### src/rtl/ctrl_pkg.sv
// Shared encodings, control bundle type and stage-subset helpers for the
// pipelined control unit.
package ctrl_pkg;

  localparam logic [6:0] OpR      = 7'b0110011;
  localparam logic [6:0] OpImm    = 7'b0010011;
  localparam logic [6:0] OpLoad   = 7'b0000011;
  localparam logic [6:0] OpStore  = 7'b0100011;
  localparam logic [6:0] OpBranch = 7'b1100011;
  localparam logic [6:0] OpJal    = 7'b1101111;
  localparam logic [6:0] OpJalr   = 7'b1100111;
  localparam logic [6:0] OpLui    = 7'b0110111;
  localparam logic [6:0] OpAuipc  = 7'b0010111;

  localparam logic [6:0] F7MulDiv = 7'b0000001;

  localparam logic [1:0] ResAlu = 2'b00;
  localparam logic [1:0] ResMem = 2'b01;
  localparam logic [1:0] ResImm = 2'b10;
  localparam logic [1:0] ResPc4 = 2'b11;

  localparam logic [1:0] AluAdd = 2'b00;
  localparam logic [1:0] AluSub = 2'b01;
  localparam logic [1:0] AluFn  = 2'b10;

  localparam logic [1:0] JmpNone = 2'b00;
  localparam logic [1:0] JmpJal  = 2'b01;
  localparam logic [1:0] JmpJalr = 2'b10;

  typedef struct packed {
    logic       reg_write;
    logic [1:0] result_src;
    logic       mem_read;
    logic       mem_write;
    logic [1:0] alu_op;
    logic       alu_src;
    logic       alu_a_src;
    logic       branch;
    logic [1:0] jump;
    logic       mul_div;
  } ctrl_t;

  localparam int unsigned CTRL_W = $bits(ctrl_t);

  function automatic logic [4:0] mem_slice(input ctrl_t c);
    return {c.reg_write, c.result_src, c.mem_read, c.mem_write};
  endfunction

  function automatic logic [2:0] wb_slice(input logic [4:0] m);
    return m[4:2];
  endfunction

endpackage

### src/rtl/ctrl_decode.sv
// Combinational opcode decoder: control bundle, illegal flag and which source
// registers the instruction actually reads.
module ctrl_decode
  import ctrl_pkg::*;
#(
  parameter bit M_EN = 1'b1
) (
  input  logic [6:0] opcode,
  input  logic [6:0] funct7,
  output ctrl_t      ctrl,
  output logic       illegal,
  output logic       use_rs1,
  output logic       use_rs2
);

  always_comb begin
    ctrl    = '0;
    illegal = 1'b0;
    use_rs1 = 1'b0;
    use_rs2 = 1'b0;
    case (opcode)
      OpR: begin
        if (funct7 == F7MulDiv && !M_EN) begin
          illegal = 1'b1;
        end else begin
          ctrl.reg_write = 1'b1;
          ctrl.alu_op    = AluFn;
          ctrl.mul_div   = (funct7 == F7MulDiv);
          use_rs1        = 1'b1;
          use_rs2        = 1'b1;
        end
      end
      OpImm: begin
        ctrl.reg_write = 1'b1;
        ctrl.alu_src   = 1'b1;
        ctrl.alu_op    = AluFn;
        use_rs1        = 1'b1;
      end
      OpLoad: begin
        ctrl.reg_write  = 1'b1;
        ctrl.result_src = ResMem;
        ctrl.mem_read   = 1'b1;
        ctrl.alu_src    = 1'b1;
        use_rs1         = 1'b1;
      end
      OpStore: begin
        ctrl.mem_write = 1'b1;
        ctrl.alu_src   = 1'b1;
        use_rs1        = 1'b1;
        use_rs2        = 1'b1;
      end
      OpBranch: begin
        ctrl.branch = 1'b1;
        ctrl.alu_op = AluSub;
        use_rs1     = 1'b1;
        use_rs2     = 1'b1;
      end
      OpJal: begin
        ctrl.reg_write  = 1'b1;
        ctrl.result_src = ResPc4;
        ctrl.jump       = JmpJal;
      end
      OpJalr: begin
        ctrl.reg_write  = 1'b1;
        ctrl.result_src = ResPc4;
        ctrl.alu_src    = 1'b1;
        ctrl.jump       = JmpJalr;
        use_rs1         = 1'b1;
      end
      OpLui: begin
        ctrl.reg_write  = 1'b1;
        ctrl.result_src = ResImm;
        ctrl.alu_src    = 1'b1;
      end
      OpAuipc: begin
        ctrl.reg_write = 1'b1;
        ctrl.alu_src   = 1'b1;
        ctrl.alu_a_src = 1'b1;
      end
      default: illegal = 1'b1;
    endcase
  end

endmodule

### src/rtl/ctrl_pipe_unit.sv
// Pipelined control unit: decodes ID, carries control through EX/MEM/WB and
// handles load-use stalls, redirect bubbles and multi-cycle M ops.
module ctrl_pipe_unit
  import ctrl_pkg::*;
#(
  parameter int unsigned REG_AW = 5,
  parameter bit          M_EN   = 1'b1,
  parameter int unsigned MD_LAT = 4
) (
  input  logic              clk,
  input  logic              rst_n,
  input  logic              id_valid,
  input  logic [31:0]       id_instr,
  input  logic              ex_redirect,
  output logic              stall_id,
  output logic              ex_valid,
  output logic              mem_valid,
  output logic              wb_valid,
  output logic [CTRL_W-1:0] ex_ctrl,
  output logic [2:0]        ex_funct3,
  output logic              ex_illegal,
  output logic [4:0]        mem_ctrl,
  output logic [2:0]        wb_ctrl,
  output logic [REG_AW-1:0] ex_rd,
  output logic [REG_AW-1:0] mem_rd,
  output logic [REG_AW-1:0] wb_rd,
  output logic              md_busy
);

  localparam int unsigned CntW = (MD_LAT > 1) ? $clog2(MD_LAT) : 1;
  localparam logic [CntW-1:0] MdLoad = CntW'(MD_LAT - 1);

  ctrl_t id_ctrl;
  logic  id_illegal, use_rs1, use_rs2, load_use;

  logic [REG_AW-1:0] id_rd, id_rs1, id_rs2;
  assign id_rd  = id_instr[7 +: REG_AW];
  assign id_rs1 = id_instr[15 +: REG_AW];
  assign id_rs2 = id_instr[20 +: REG_AW];

  ctrl_decode #(.M_EN(M_EN)) u_decode (
    .opcode (id_instr[6:0]),
    .funct7 (id_instr[31:25]),
    .ctrl   (id_ctrl),
    .illegal(id_illegal),
    .use_rs1(use_rs1),
    .use_rs2(use_rs2)
  );

  logic              ex_valid_q, ex_valid_d, mem_valid_q, mem_valid_d, wb_valid_q;
  ctrl_t             ex_ctrl_q, ex_ctrl_d;
  logic [2:0]        ex_funct3_q, ex_funct3_d;
  logic              ex_illegal_q, ex_illegal_d;
  logic [4:0]        mem_ctrl_q, mem_ctrl_d;
  logic [2:0]        wb_ctrl_q;
  logic [REG_AW-1:0] ex_rd_q, ex_rd_d, mem_rd_q, mem_rd_d, wb_rd_q;
  logic [CntW-1:0]   md_cnt_q, md_cnt_d;

  assign md_busy  = (md_cnt_q != '0);
  assign load_use = id_valid && ex_valid_q && ex_ctrl_q.mem_read && (ex_rd_q != '0) &&
                    ((use_rs1 && id_rs1 == ex_rd_q) || (use_rs2 && id_rs2 == ex_rd_q));
  // Redirect is ignored while an M op holds EX, so it only suppresses load-use.
  assign stall_id = md_busy || (load_use && !ex_redirect);

  always_comb begin
    ex_valid_d   = ex_valid_q;
    ex_ctrl_d    = ex_ctrl_q;
    ex_funct3_d  = ex_funct3_q;
    ex_illegal_d = ex_illegal_q;
    ex_rd_d      = ex_rd_q;
    md_cnt_d     = md_cnt_q;
    if (md_busy) begin
      md_cnt_d = md_cnt_q - 1'b1;
    end else if (ex_redirect || load_use || !id_valid) begin
      ex_valid_d   = 1'b0;
      ex_ctrl_d    = '0;
      ex_funct3_d  = '0;
      ex_illegal_d = 1'b0;
      ex_rd_d      = '0;
      md_cnt_d     = '0;
    end else begin
      ex_valid_d   = 1'b1;
      ex_ctrl_d    = id_ctrl;
      ex_funct3_d  = id_instr[14:12];
      ex_illegal_d = id_illegal;
      ex_rd_d      = id_rd;
      md_cnt_d     = id_ctrl.mul_div ? MdLoad : '0;
    end

    if (md_busy) begin
      mem_valid_d = 1'b0;
      mem_ctrl_d  = '0;
      mem_rd_d    = '0;
    end else begin
      mem_valid_d = ex_valid_q;
      mem_ctrl_d  = mem_slice(ex_ctrl_q);
      mem_rd_d    = ex_rd_q;
    end
  end

  always_ff @(posedge clk or negedge rst_n) begin
    if (!rst_n) begin
      ex_valid_q   <= 1'b0;
      ex_ctrl_q    <= '0;
      ex_funct3_q  <= '0;
      ex_illegal_q <= 1'b0;
      ex_rd_q      <= '0;
      md_cnt_q     <= '0;
      mem_valid_q  <= 1'b0;
      mem_ctrl_q   <= '0;
      mem_rd_q     <= '0;
      wb_valid_q   <= 1'b0;
      wb_ctrl_q    <= '0;
      wb_rd_q      <= '0;
    end else begin
      ex_valid_q   <= ex_valid_d;
      ex_ctrl_q    <= ex_ctrl_d;
      ex_funct3_q  <= ex_funct3_d;
      ex_illegal_q <= ex_illegal_d;
      ex_rd_q      <= ex_rd_d;
      md_cnt_q     <= md_cnt_d;
      mem_valid_q  <= mem_valid_d;
      mem_ctrl_q   <= mem_ctrl_d;
      mem_rd_q     <= mem_rd_d;
      wb_valid_q   <= mem_valid_q;
      wb_ctrl_q    <= wb_slice(mem_ctrl_q);
      wb_rd_q      <= mem_rd_q;
    end
  end

  assign ex_valid   = ex_valid_q;
  assign ex_ctrl    = ex_ctrl_q;
  assign ex_funct3  = ex_funct3_q;
  assign ex_illegal = ex_illegal_q;
  assign ex_rd      = ex_rd_q;
  assign mem_valid  = mem_valid_q;
  assign mem_ctrl   = mem_ctrl_q;
  assign mem_rd     = mem_rd_q;
  assign wb_valid   = wb_valid_q;
  assign wb_ctrl    = wb_ctrl_q;
  assign wb_rd      = wb_rd_q;

endmodule

### config.mk
export PLATFORM = ihp-sg13g2
export DESIGN_NAME = ctrl_pipe_unit
export DESIGN_NICKNAME = d
export VERILOG_FILES = /design/src/rtl/ctrl_pkg.sv /design/src/rtl/ctrl_decode.sv /design/src/rtl/ctrl_pipe_unit.sv
export SDC_FILE = /design/constraint.sdc
export NUM_CORES = 1
export LEC_CHECK = 0
export ABC_AREA = 1
export ABC_CLOCK_PERIOD_IN_PS = 2250
export BUFFER_PORTS_ARGS = -buffer_cell sg13g2_buf_2
export CORE_ASPECT_RATIO = 0.7
export CORE_MARGIN = 20
export CORE_UTILIZATION = 30
export CTS_CLUSTER_DIAMETER = 200
export DETAILED_ROUTE_END_ITERATION = 10
export HOLD_SLACK_MARGIN = 0.12
export PLACE_DENSITY = 0.58
export SKIP_CTS_REPAIR_TIMING = 1
export SLEW_MARGIN = 20
export SYNTH_ARGS = -nofsm -noshare
export SYNTH_HDL_FRONTEND = slang
export SYNTH_SLANG_ARGS = --single-unit
export TNS_END_PERCENT = 20
### constraint.sdc
create_clock -name clk -period 2.25 [get_ports clk]
set_clock_uncertainty 0.05 [all_clocks]
set_input_delay 0.3375 -clock clk [delete_from_list [all_inputs] [get_ports clk]]
set_output_delay 0.3375 -clock clk [all_outputs]
set_load 0.01 [all_outputs]
==> metrics.txt, run 1 <==
setup TNS=0 ps; per-cell via count in the routed design=5.37; proportion of power drawn by flip-flops and latches=0.728; critical path depth=8; floorplan die area=22,800 µm²; Largest stage delay, worst path=250 ps; Slew @ Worst Pin=235 ps; vias post-DR=1,690; Post-Synthesis Net Count=249; sequential share of the synthesized area=0.589; area fraction in compound gates after synthesis=0.0124; number of stages on the worst hold path=0; fraction of post-synthesis cell area in the top cell type by area=0.589; Skew-Pair Late Insertion Delay=230 ps; Final Total Pwr=1490 µW; Distinct cells, synth=23; TritonCTS Sinks=44; CTS root buf=buf_4; Final Hold Fails=0; fraction of power spent switching nets=0.147; register bit count reported by yosys=44; synthesized instance count=213; total wire length after detailed routing=8180 µm; antenna cell count=0; clock tree from TritonCTS=built; # Taps=0; count of max-cap constraint violations=0; Max Fanout on Critical Path=5; number of antenna violations at the first check in global routing=0; Bufs and invs on worst path=1; final core utilization=0.398; Cell Chain, Critical Path=xnor2_1 > nand2_1 > nor3_1 > nand3_1 > nand2_1 > nand2_2 > o21ai_1 > buf_2; simple-gate portion of the synthesized area=0.299; Critical Path End Type=output pin; die outline width=172 µm; relative contribution of the clock network to total power=0.214; worst slack after detailed placement=612 ps; wire length of the first global-routing pass=12,500 µm; number of max-slew violations in the final report=0; floorplan core area=11,400 µm²; Starting Density=0.320; Max VDD drop=2.18 mV; library cell occupying the most area in the post-synthesis netlist=dfrbpq_1; post-route minimum period=1640 ps; average detailed-routed wire length per instance=26.0 µm; slowest stage cell, crit path=dfrbpq_1; cell family with most CP delay=simple AND/OR/NAND/NOR gates; detailed placement HPWL=6790 µm; count of antenna-violating nets left after detailed routing=0; setup slack, reg-to-reg=990 ps; worst endpoint data arrival time=1250 ps; switching power=218 µW; Comb pwr share=0.058; total number of placement rows=23; global routing usage summed across all routing layers=0.0500; post-route worst hold slack=157 ps; maximum number of pins on one net before global-route repair=9; status=finished clean; crit path launch type=flop; internal power of the cells=1270 µW; share of cell area taken by muxes after synthesis=0; dominant combinational cell family by area after synthesis=simple AND/OR/NAND/NOR gates; number of detailed-route iterations in the first pass=4; clock slew seen by the registers of the worst setup and hold paths=40 ps; Max Fclk=611 MHz; gp weighted congestion=0.508; Overflow after GRT=0; post-synthesis share of cell area spent on xor and xnor gates=0.0357; most area-consuming cells after synthesis=dfrbpq_1 59%, nand2_1 11%, nand4_1 6.5%; library cell with the highest instance count after synthesis=nand2_1; number of max-fanout violations in the final report=0; critical path required time=1860 ps; leading cell types by count after synthesis=56 x nand2_1, 44 x dfrbpq_1, 22 x nand4_1; summed instance area of the synthesized netlist=3660 µm²; fraction of layout instances using a drive strength above 1=0.321; most used flip-flop cell after synthesis=dfrbpq_1; violation count after the first detailed-routing iteration=64; largest buffer count on any clock path=2; syn avg cell area=17.2 µm²; number of remaining DRC errors=0; number of global-route vias before repair=1,893; nets@finish=349; most frequent cell on the critical path=nand2_1; number of setup violations in the final report=0; IO Pins=81; warnings from Yosys=1; worst rel slew slack=0.906; TritonCTS Buffers=9; power per unit of standard cell area=327 nW/µm²; worst hold path type=flop to flop; worst reg-to-reg path cell count=9; PnR worst setup slack=615 ps; P_leak=0.447 µW; Critical Setup Path Class=flop to output pin; chip height=132 µm; share of the clock period used by the worst path=0.727; port buffer count=80; CTS H-Tree Depth=3; area overhead of the layout relative to synthesis=24.2%; setup repair after global routing missed its margin=no
path summary, 6_finish.rpt:
path                                       from                     to
max reg2reg                ex_rd[3]$_DFFE_PN0N_   ex_rd[4]$_DFFE_PN0N_
min reg2reg                 mem_rd[3]$_DFF_PN0_     wb_rd[3]$_DFF_PN0_
min in group asynchronous                 rst_n  mem_ctrl[3]$_DFF_PN0_
max in group asynchronous                 rst_n   ex_rd[4]$_DFFE_PN0N_
min                         mem_rd[3]$_DFF_PN0_     wb_rd[3]$_DFF_PN0_
max                        ex_rd[3]$_DFFE_PN0N_               stall_id
per-layer routing:
layer	routed length, µm	part of all wire	global-route usage
Metal2	4130	0.51	0.112
Metal3	4020	0.49	0.0898
Metal4	24	0.0029	0
Metal5	0	0	0
through the flow:
step	area, µm²	std cells
floorplan	3660	213
global placement	4390	302
detailed placement	4390	302
CTS	4550	315
global route	4550	315
finish	4550	315
power by group through the flow:
| stage | logic, µW | registers (µW) | clock network [µW] |
|---|---|---|---|
| floorplan | 28.5 | 1100 | 0 |
| global placement | 86.5 | 1090 | 0 |
| detailed placement | 87.2 | 1090 | 0 |
| CTS | 87.5 | 1080 | 337 |
| global route | 95.2 | 1080 | 363 |
| finish | 85.6 | 1080 | 319 |
kinds of logic (layout without fill, tap and decap cells):
logic type | count (synthesis) | after routing
simple gates | 127 | 127
buf+inv | 28 | 130
compound gates | 5 | 5
xor+xnor | 9 | 9
flops | 44 | 44
flip-flops by register name, indices dropped and copies added (netlist names):
| signal | cells |
|---|---|
| wb_ctrl | 3 |
| md_cnt_q | 2 |
| ex_rd | 5 |
| ex_ctrl | 12 |
| mem_valid | 1 |
| mem_rd | 5 |
| ex_funct3 | 3 |
| wb_rd | 5 |
| mem_ctrl | 5 |
| wb_valid | 1 |
| ex_illegal | 1 |
| ex_valid | 1 |
cells in the final DEF (no fill, tap or decap), drive strengths merged:
master | netlist | final
nor2 | 17 | 17
nor2b | 8 | 8
dfrbpq | 44 | 44
inv | 18 | 22
nor3 | 8 | 8
nand3 | 8 | 8
nand3b | 1 | 1
nor4 | 2 | 2
o21ai | 3 | 3
nand4 | 22 | 22
xor2 | 3 | 3
xnor2 | 6 | 6
buf | 10 | 108
nand2 | 60 | 60
nand2b | 1 | 1
a21oi | 2 | 2
area by class of cell:
class | count | area, µm²
Fill cell | 741 | 6890
Sequential cell | 44 | 2160
Multi-Input combinational cell | 141 | 1270
Timing Repair Buffer | 99 | 864
Clock buffer | 9 | 131
Inverter | 18 | 103
Clock inverter | 4 | 21.8
No activity file was read; power rests on OpenSTA's default activity.
==> run 2: changes to the inputs <==
ABC_AREA = 0   (was 1)
ABC_CLOCK_PERIOD_IN_PS = 1400   (was 2250)
PLACE_DENSITY = 0.59   (was 0.58)
clock period = 1.4 ns   (was 2.25 ns; I/O delays follow)
==> metrics.txt, run 2 <==
Cell Chain, Critical Path=xor2_1 > nor4_2 > nand4_1 > nand2_2 > a21o_1 > buf_2; summed instance area of the synthesized netlist=3850 µm²; Slew @ Worst Pin=299 ps; nets@finish=381; floorplan core area=12,200 µm²; syn avg cell area=17.5 µm²; vias post-DR=2,044; number of antenna violations at the first check in global routing=0; number of global-route vias before repair=2,116; average detailed-routed wire length per instance=28.2 µm; number of max-slew violations in the final report=0; Final Hold Fails=0; count of max-cap constraint violations=0; number of non-filler instances in the completed layout=347; clock tree from TritonCTS=built; leading cell type in the layout, fill and taps excluded=buf_2; worst slack after detailed placement=-36.7 ps; commonest cells after routing, fill and taps aside=83 x buf_2, 41 x dfrbpq_1, 41 x buf_1, 20 x and2_1, 20 x nand2_1; number of placed instances, taps included=328; register cell area after layout=2160 µm²; number of flip-flops under the largest register name=12; total number of placement rows=24; per-cell via count in the routed design=5.89; antenna cell count=0; share of the clock period used by the worst path=1.03; failing checks=negative setup slack; status=finished, violations left; power per unit of standard cell area=499 nW/µm²; global routing usage summed across all routing layers=0.0558; Overflow after GRT=0; fraction of layout instances using a drive strength above 1=0.308; total wire length after detailed routing=9790 µm; Starting Density=0.315; gp weighted congestion=0.529; Bufs and invs on worst path=1; number of detailed-route iterations in the first pass=4; Critical Path End Type=output pin; area of combinational cells with multiple inputs=1570 µm²; register bit count reported by yosys=44; fill cell instance count of the final layout=781; setup repair after global routing missed its margin=yes; Skew-Pair Late Insertion Delay=230 ps; Distinct cells, synth=31; most used flip-flop cell after synthesis=dfrbpq_1; post-route minimum period=1450 ps; Max VDD drop=6.15 mV; crit path launch type=flop; wire length of the first global-routing pass=14,400 µm; Critical Setup Path Class=flop to output pin; Max Fanout on Critical Path=4; post-route worst hold slack=153 ps; warnings from Yosys=1; number of setup violations in the final report=1; cell family with most CP delay=simple AND/OR/NAND/NOR gates; most area-consuming cells after synthesis=dfrbpq_1 56%, a22oi_1 5.1%, and2_1 4.7%; slowest stage cell, crit path=dfrbpq_1; worst endpoint data arrival time=1190 ps; TritonCTS Sinks=44; Final Total Pwr=2520 µW; Max Fclk=691 MHz; worst hold path type=flop to flop; number of remaining DRC errors=0; PnR worst setup slack=-47.4 ps; CTS root buf=buf_4; port buffer count=80; largest buffer count on any clock path=2; number of max-fanout violations in the final report=0; Post-Synthesis Net Count=256; detailed placement HPWL=7850 µm; # Taps=0; TritonCTS Buffers=9; worst rel slew slack=0.881; area overhead of the layout relative to synthesis=30.9%; count of antenna-violating nets left after detailed routing=0; leading cell types by count after synthesis=44 x dfrbpq_1, 20 x and2_1, 20 x nand2_1; floorplan die area=23,600 µm²; violation count after the first detailed-routing iteration=127; P_leak=0.473 µW; library cell with the highest instance count after synthesis=dfrbpq_1; fraction of post-synthesis cell area in the top cell type by area=0.560; Largest stage delay, worst path=220 ps; CTS H-Tree Depth=3; setup TNS=-47.4 ps; IO Pins=81; synthesized instance count=220; critical path required time=1140 ps; clock slew seen by the registers of the worst setup and hold paths=40 ps; chip height=135 µm; sequential share of the synthesized area=0.560; maximum number of pins on one net before global-route repair=9; library cell occupying the most area in the post-synthesis netlist=dfrbpq_1; die outline width=175 µm
run 2: worst reg2reg max path: cells and delay by family (launching register included):
| family | cells | stage delay, ps |
|---|---|---|
| xor+xnor | 1 | 130 |
| buf+inv | 2 | 320 |
| simple gates | 4 | 450 |
| flops | 1 | 220 |
run 2: worst paths after layout:
kind                                      startpoint                       end  slack [ps]  depth (start not counted)
min in group asynchronous                      rst_n   ex_ctrl[11]$_DFFE_PN0N_         180                          1
max in group asynchronous                      rst_n        wb_rd[0]$_DFF_PN0_         740                          3
worst max register to register  ex_rd[3]$_DFFE_PN0N_  ex_funct3[0]$_DFFE_PN0N_         120                          7
worst min register to register   mem_rd[2]$_DFF_PN0_        wb_rd[2]$_DFF_PN0_         150                          0
worst max-delay path            ex_rd[3]$_DFFE_PN0N_                  stall_id         -50                          6
worst min-delay path             mem_rd[2]$_DFF_PN0_        wb_rd[2]$_DFF_PN0_         150                          0
run 2: cell type report:
cell class | instances | area share
Timing Repair Buffer | 127 | 0.221
Clock buffer | 9 | 0.0259
Sequential cell | 44 | 0.429
Multi-Input combinational cell | 156 | 0.313
Clock inverter | 4 | 0.00432
Inverter | 7 | 0.00756
run 2: cell families after synthesis:
group / count (synthesis) / synth area share
DFF: 44 / 0.560
xor gates and xnor gates: 10 / 0.0377
buffers and inverters: 20 / 0.0363
and+or+nand+nor: 105 / 0.254
AOI/OAI and AO/OA: 41 / 0.112
run 2: routing by layer:
metal	vias up	part of all wire	global-route usage	wire, µm
Metal1	1063	-	-	-
Metal2	925	0.48	0.129	4660
Metal3	54	0.49	0.0966	4780
Metal4	2	0.035	0.00118	342
Metal5	-	0.0012	0	12
run 2: stage by stage:
| step | cell area (µm²) | util |
|---|---|---|
| 6_report | 5040 | 0.412 |
| 5_1_grt | 5040 | 0.412 |
| 4_1_cts | 4960 | 0.406 |
| 3_5_place_dp | 4810 | 0.393 |
| 3_3_place_gp | 4810 | 0.393 |
| 2_1_floorplan | 3850 | - |
run 2: power by group:
group,total [µW],switching [µW],internal (µW)
Combinational,225,117,108
Clock,529,284,245
Sequential,1760,15.0,1750
Total,2520,416,2100
==> run 3: changes to the inputs <==
CORE_ASPECT_RATIO = 1.4   (was 0.7)
PLACE_DENSITY = 0.6   (was 0.59)
SYNTH_HIERARCHICAL = 1   (was not set)
==> metrics.txt, run 3 <==
leading cell types by count after synthesis=46 x nand2_1, 45 x dfrbpq_1, 29 x o21ai_1; P_leak=0.459 µW; Skew-Pair Late Insertion Delay=220 ps; top layer in use=Metal4; Post-Synthesis Net Count=246; cell family with most CP delay=simple AND/OR/NAND/NOR gates; floorplan core area=12,100 µm²; WL Metal3=3400 µm; number of antenna violations at the first check in global routing=0; share of the clock period used by the worst path=1.12; final standard cell area without fillers=5080 µm²; Cell Chain, Critical Path=buf_8 > xor2_1 > nor4_2 > a22oi_1 > buf_1 > nor3_2 > nand2b_1 > buf_2; library cell with the highest instance count after synthesis=nand2_1; Max Fanout on Critical Path=3; number of remaining DRC errors=0; status=finished, violations left; number of setup violations in the final report=1; detailed placement HPWL=7290 µm; most used flip-flop cell after synthesis=dfrbpq_1; PnR worst setup slack=-163 ps; clock slew seen by the registers of the worst setup and hold paths=50 ps; antenna cell count=0; number of max-fanout violations in the final report=0; port buffer count=80; internal power of the cells=2110 µW; Largest stage delay, worst path=210 ps; area overhead of the layout relative to synthesis=35.8%; worst reg-to-reg path cell count=8; most area-consuming cells after synthesis=dfrbpq_1 59%, nand2_1 8.9%, o21ai_1 7.0%; die outline width=134 µm; maximum number of pins on one net before global-route repair=9; launching instance or port of the critical path=ex_rd[3]$_DFFE_PN0N_; warnings from Yosys=4; FF-to-FF Start=ex_rd[1]$_DFFE_PN0N_; chip height=172 µm; Final Hold Fails=0; setup slack, reg-to-reg=80 ps; register bit count reported by yosys=45; Starting Density=0.309; CTS root buf=buf_4; crit path launch type=flop; count of antenna-violating nets left after detailed routing=0; relative contribution of the clock network to total power=0.206; Final Total Pwr=2490 µW; leading cell type in the layout, fill and taps excluded=buf_2; fraction of power spent switching nets=0.151; Critical Path End Type=output pin; number of flip-flops under the largest register name=13; average detailed-routed wire length per instance=25.0 µm; global routing usage summed across all routing layers=0.0529; per-cell via count in the routed design=5.18; startpoint of the lowest-slack hold path=mem_ctrl[4]$_DFF_PN0_; Slew @ Worst Pin=224 ps; worst endpoint data arrival time=1300 ps; Overflow after GRT=0; floorplan die area=23,100 µm²; total length of routed Metal4 wires=192 µm; gp weighted congestion=0.510; Bufs and invs on worst path=3; number of global-route vias before repair=1,827; Comb pwr share=0.079; placement-stage cell area=4760 µm²; post-route minimum period=1560 ps; fraction of layout instances using a drive strength above 1=0.309; failing checks=negative setup slack; clock tree from TritonCTS=built; switching power=374 µW; nets@finish=384; fraction of post-synthesis cell area in the top cell type by area=0.589; summed instance area of the synthesized netlist=3740 µm²; library cell occupying the most area in the post-synthesis netlist=dfrbpq_1; TritonCTS Sinks=45; setup repair after global routing missed its margin=yes; total wire length after detailed routing=8730 µm; commonest cells after routing, fill and taps aside=83 x buf_2, 46 x nand2_1, 42 x dfrbpq_1, 41 x buf_1, 29 x o21ai_1; power per unit of standard cell area=489 nW/µm²; wire length of the first global-routing pass=12,900 µm; TritonCTS Buffers=9; total number of placement rows=34; Max VDD drop=5.18 mV; number of detailed-route iterations in the first pass=4; number of max-slew violations in the final report=0; count of max-cap constraint violations=0; worst rel slew slack=0.911; synthesized instance count=210; number of stages on the worst hold path=0; worst hold path type=flop to flop; sequential share of the synthesized area=0.589; wire length on Metal2=5140 µm; IO Pins=81; vias post-DR=1,808; CTS H-Tree Depth=3; Distinct cells, synth=29; proportion of power drawn by flip-flops and latches=0.714; largest buffer count on any clock path=2; Critical Setup Path Class=flop to output pin; Max Fclk=640 MHz; # Taps=0; violation count after the first detailed-routing iteration=85; critical path required time=1140 ps; syn avg cell area=17.8 µm²; critical path depth=8; slowest stage cell, crit path=dfrbpq_2
[run 3: stage by stage]
stage,worst slack (ps),utilization,cells,hold slack (ps),TNS [ps]
after floorplan,115,-,210,167,0
after global placement,-104,0.394,329,145,-1080
after detailed placement,-62.4,0.394,329,145,-230
after CTS,-275,0.406,341,91.5,-283
after global routing,-252,0.420,349,161,-271
final,-163,0.420,349,155,-163
[run 3: logic make-up after synthesis]
group | after synthesis | synth area share
flip-flops | 45 | 0.589
buffers and inverters | 17 | 0.0422
XOR/XNOR | 10 | 0.0388
AND/OR/NAND/NOR | 100 | 0.235
AO/OA/AOI/OAI | 38 | 0.0945
[run 3: final timing paths]
path,to
setup / recovery,stall_id
hold / removal,wb_ctrl[2]$_DFF_PN0_
setup reg to reg,ex_rd[4]$_DFFE_PN0N_
hold reg to reg,wb_ctrl[2]$_DFF_PN0_
max in group asynchronous,wb_rd[1]$_DFF_PN0_
min in group asynchronous,ex_ctrl[9]$_DFFE_PN0N_
[run 3: final cells by class]
class	instances	area (µm²)
clock buffer	9	131
clock inverter	3	16.3
fill	787	7010
inverter	7	38.1
multi-input combinational	148	1400
sequential	45	2210
timing repair buffer	137	1290
[run 3: routing by layer]
layer	GRT usage	vias up
Metal4	0	0
Metal2	0.147	761
Metal1	-	1018
Metal5	0	-
Metal3	0.0740	29
[run 3: power by group through the flow]
stage               registers, µW  logic [µW]  clock network [µW]
global route                 1770         216                 588
CTS                          1770         183                 541
finish                       1780         197                 513
global placement             1800         179                   0
floorplan                    1800        63.7                   0
detailed placement           1800         182                   0
